--- config.mk ---
export PLATFORM = ihp-sg13g2
export DESIGN_NAME = flow_sequencer
export DESIGN_NICKNAME = d
export VERILOG_FILES = /design/src/rtl/flow_sequencer.sv
export SDC_FILE = /design/constraint.sdc
export NUM_CORES = 1
export LEC_CHECK = 0
export BUFFER_PORTS_ARGS = -buffer_cell sg13g2_buf_4
export CAP_MARGIN = 0
export CORE_MARGIN = 17
export CORE_UTILIZATION = 30
export DETAILED_ROUTE_END_ITERATION = 12
export GPL_TIMING_DRIVEN = 1
export PLACE_DENSITY = 0.49
export SLEW_MARGIN = 20
export SYNTH_ARGS = -nofsm -noshare
export SYNTH_HDL_FRONTEND = slang
export SYNTH_SLANG_ARGS = --single-unit
--- constraint.sdc ---
create_clock -name clk -period 2.3 [get_ports clk]
set_input_delay 0.23 -clock clk [delete_from_list [all_inputs] [get_ports clk]]
set_output_delay 0.23 -clock clk [all_outputs]
set_load 0.05 [all_outputs]
--- src/rtl/flow_sequencer.sv ---
// flow_sequencer: fetch/decode sequencer driving valve writes, tick delays and pc strobes.
// Define SEQ_PAUSE_EN to add a pause input that freezes FETCH and DELAY counting.
module flow_sequencer #(
    parameter int INSTR_W     = 16,
    parameter int OPERAND_W   = INSTR_W - 2,
    parameter int PRESCALE    = 100,
    parameter int ACK_TIMEOUT = 255,
    parameter int FETCH_LAT   = 2
) (
    input  logic                 clk,
    input  logic                 rst,
    input  logic                 start,
    input  logic                 abort,
`ifdef SEQ_PAUSE_EN
    input  logic                 pause,
`endif
    input  logic [INSTR_W-1:0]   instr,
    input  logic                 valve_ack,
    output logic                 valve_we,
    output logic [OPERAND_W-1:0] valve_data,
    output logic                 set,
    output logic                 set_done,
    output logic                 delay,
    output logic                 count_done,
    output logic                 busy,
    output logic                 halted,
    output logic                 err
);
    localparam int FW = $clog2(FETCH_LAT + 1);
    localparam int TW = $clog2(ACK_TIMEOUT + 1);
    localparam int PW = PRESCALE > 1 ? $clog2(PRESCALE) : 1;
    localparam logic [FW-1:0] F_LOAD = FW'(FETCH_LAT);
    localparam logic [TW-1:0] T_LOAD = TW'(ACK_TIMEOUT);
    localparam logic [PW-1:0] P_LOAD = PW'(PRESCALE - 1);
    localparam logic [2:0] S_IDLE = 3'd0, S_FETCH = 3'd1, S_DECODE = 3'd2, S_SET = 3'd3,
                           S_DELAY = 3'd4, S_ADV = 3'd5, S_HALT = 3'd6, S_ERR = 3'd7;
    logic [2:0]           state;
    logic                 adv_set;
    logic [FW-1:0]        fcnt;
    logic [TW-1:0]        tcnt;
    logic [PW-1:0]        pre;
    logic [OPERAND_W-1:0] ticks;
    logic                 pz;
    logic [1:0]           op;
    logic [OPERAND_W-1:0] operand;
`ifdef SEQ_PAUSE_EN
    assign pz = pause;
`else
    assign pz = 1'b0;
`endif
    assign op      = instr[INSTR_W-1 -: 2];
    assign operand = instr[OPERAND_W-1:0];
    always_ff @(posedge clk) begin
        if (rst) begin
            state      <= S_IDLE;
            adv_set    <= 1'b0;
            fcnt       <= '0;
            tcnt       <= '0;
            pre        <= '0;
            ticks      <= '0;
            valve_data <= '0;
        end else if (abort) begin
            state <= S_IDLE;
        end else begin
            case (state)
                S_IDLE: if (start) begin
                    state <= S_FETCH;
                    fcnt  <= F_LOAD;
                end
                S_FETCH: if (!pz) begin
                    if (fcnt == FW'(1)) state <= S_DECODE;
                    fcnt <= fcnt - FW'(1);
                end
                S_DECODE: begin
                    adv_set <= 1'b0;
                    case (op)
                        2'b01: begin
                            state      <= S_SET;
                            valve_data <= operand;
                            tcnt       <= T_LOAD;
                        end
                        2'b10: if (operand != '0) begin
                            state <= S_DELAY;
                            ticks <= operand;
                            pre   <= P_LOAD;
                        end else state <= S_ADV;
                        2'b00: state <= S_ADV;
                        default: state <= S_HALT;
                    endcase
                end
                // ack in the expiry cycle wins over the timeout
                S_SET: if (valve_ack) begin
                    state   <= S_ADV;
                    adv_set <= 1'b1;
                end else if (tcnt == TW'(1)) state <= S_ERR;
                else tcnt <= tcnt - TW'(1);
                S_DELAY: if (!pz) begin
                    if (pre != '0) pre <= pre - PW'(1);
                    else if (ticks == OPERAND_W'(1)) state <= S_ADV;
                    else begin
                        ticks <= ticks - OPERAND_W'(1);
                        pre   <= P_LOAD;
                    end
                end
                S_ADV: begin
                    state <= S_FETCH;
                    fcnt  <= F_LOAD;
                end
                S_HALT: if (start) begin
                    state   <= S_ADV;
                    adv_set <= 1'b0;
                end
                S_ERR: if (start) state <= S_IDLE;
                default: state <= S_IDLE;
            endcase
        end
    end
    assign valve_we   = state == S_SET;
    assign set        = state == S_SET;
    assign delay      = state == S_DELAY;
    assign set_done   = state == S_ADV && adv_set;
    assign count_done = state == S_ADV && !adv_set;
    assign busy       = !(state == S_IDLE || state == S_HALT || state == S_ERR);
    assign halted     = state == S_HALT;
    assign err        = state == S_ERR;
endmodule
==> impl_results.md <==
- Die area: 28100 um^2
- Largest net degree at the start of global routing: 9
- H-Tree Depth: 3
- Post-CTS setup buffers: 0
- Initial antenna violation count: 0
- Vias post-DR: roughly 2800
- DIE WIDTH: about 170 um
- Antenna cells: 0
- CORE AREA: around 17000 um^2
- Simple-gate area share of the yosys netlist: 0.297
- Wire per inst: 22.9 um
- Leading area contributor after synthesis: dfrbpq_1
- Clock skew: 0.00770 ns
- Worst-path clk slew: 0.06 ns
- Vias in the first global route: 2811
- Final min period: 1.71 ns
- Top-Level Pins: 43
- Actual slew at the worst max-slew pin: 0.291 ns
- Max-fanout violation count: 0
- Critical path launch point type: flop
- P_leak: 0.682 uW
- Count of final hold-check violations: 0
- Post-DP HPWL: between 8000 and 9000 um
- Largest family of logic cells by synthesized area: simple AND/OR/NAND/NOR gates
- Slew HR: 0.884
- Total GRT Usage: 0.0544
- Fin crit share: 0.745
- Sequential fraction of the synthesis area: 0.448
- Gpl congestion: 0.488
- Synthesized cell area: between 5000 and 6000 um^2
- #FFs+latches synth: 49
- Yosys warnings: 1
- Crit path required time: approximately 2.1 ns
- Initial Utilization: 0.314
- Avg Vias per Cell: 5.73
- Fmax: a little under 600 MHz
- Post-route design area: 6440 um^2
- Clock buffer depth: 2
- Num CTS Buffers: 9
- Type of the worst setup path: reg2out
- Pwr Total: about 1600 uW
- Yosys top cell area share: 0.448
- CP Max Fanout: 7
- I/O Buffers: 42
- PwrDens: 247 nW/um^2
- Non-filler cells, final: roughly 480
- Slew Viols, Final: 0
- Remaining global-route overflow: 0
- Multiplexer share of the synthesized area: 0.0237
- Inst Count DP: 465
- Tap Cells: 0
- Antenna-violating nets left: 0
- Residual DRC: 0
- Layout area overhead: 20.1%
- Layout Nets: approximately 500
- Top-count cell post-synth: nand2_1
- Ranking of synthesized cells by area: dfrbpq_1, a21oi_1, nand2_1
- Worst vdd ir: 0.00310 V
- Status: complete, no violations
- Max Cap Viol: 0
- Compound-cell area share of the yosys netlist: 0.176
- Post-CTS sizing: 0
- CTS tree: done
- Routed WL: 11000 um
- Final setup fails: 0
- Skew-Pair Late Insertion Delay: around 0.24 ns
- DP Area: 6270 um^2
- TNS Setup: 0 ns
- Synth unique cells: 32
- Share of layout cells above drive strength 1: 0.116
- RSZ-0062 raised after global routing: false
- CTS Hold Bufs: 0
- Final core utilization: 0.377
- Most frequent cells after synthesis: nand2_1, a21oi_1, dfrbpq_1, nor2_1, o21ai_1
- Xor and xnor area share after synthesis: 0
- Pre-antenna DRT Iters: 4
- Worst Path Arrival: 1.48 ns
- Syn Area/Cell: between 10 and 15 um^2
- Hold WC Path Type: in2reg
- Mapped Cells: 371
- CTS Sinks: 49
- Worst Setup End Kind: primary output
- Top FF cell, synth: dfrbpq_1
- CTS root buffer: buf_4
- Global-route wire length before repair: 17700 um
- Die Height: 168 um
- Row count: 34
- Initial DRC count: 138
-- state kept, by name, summed over array words and instances, names as in the netlist --
register	flops
adv_set	1
ticks	14
pre	7
tcnt	8
fcnt	2
state	3
valve_data	14
-- power by group --
part / total (uW) / switching [uW] / internal [uW]
clock: 361 / 206 / 154
combinational: 74.9 / 43.1 / 31.7
sequential: 1150 / 2.42 / 1150
total: 1590 / 252 / 1340
-- cell usage in the layout (no fill, tap or decap), types with 10 or more instances in the layout --
master and count:
inv_1 18, dfrbpq_1 49, buf_1 25, buf_4 51, nor2b_1 10, nand2b_1 11
tiehi 49, nand2_1 56, nor3_1 22, a21oi_1 52, o21ai_1 34, nor2_1 36
-- cell families (layout without fill, tap and decap cells) --
kind of cell,after synthesis,in the layout
simple gates,183,183
mux,7,7
compound gates,99,99
other cells,1,49
flops,49,49
buf+inv,32,94
-- worst paths after layout --
path | start | to | slack, ns | cells after the start
worst min register to register | valve_data[5] | valve_data[5] | 0.30 | 2
worst max register to register | pre[0] | ticks[9] | 0.82 | 7
worst max-delay path | state[2] | delay | 0.59 | 5
worst min-delay path | rst | fcnt[1] | 0.14 | 2
-- critical path: stages (launching register included) --
cell,delay (ns)
dfrbpq_1,0.24
nor2b_2,0.17
nand2b_1,0.21
inv_1,0.16
buf_1,0.25
buf_4,0.20
-- area by class of cell --
class                      instances  area (um^2)
timing repair buffer              67          791
sequential                        49         2400
fill                            1152        10600
clock buffer                       9          131
clock inverter                     7         38.1
inverter                          11         59.9
tie                               49          356
multi-input combinational        289         2660
-- per-stage QoR --
stage / setup WS [ns] / hold slack (ns)
3_3_place_gp: 0.589 / 0.290
5_1_grt: 0.451 / 0.111
4_1_cts: 0.559 / 0.120
3_5_place_dp: 0.569 / 0.293
6_report: 0.586 / 0.140
2_1_floorplan: 0.844 / 0.275
-- per-layer routing --
layer   track usage  vias to the layer above  part of all wire  wire, um
Metal4            0                        0             0.018       203
Metal5            0                        -                 0         0
Metal3       0.0891                       56              0.45      4970
Metal2        0.134                     1212              0.53      5840
Metal1            -                     1487                 -         -
(Power assumes the default switching activity.)
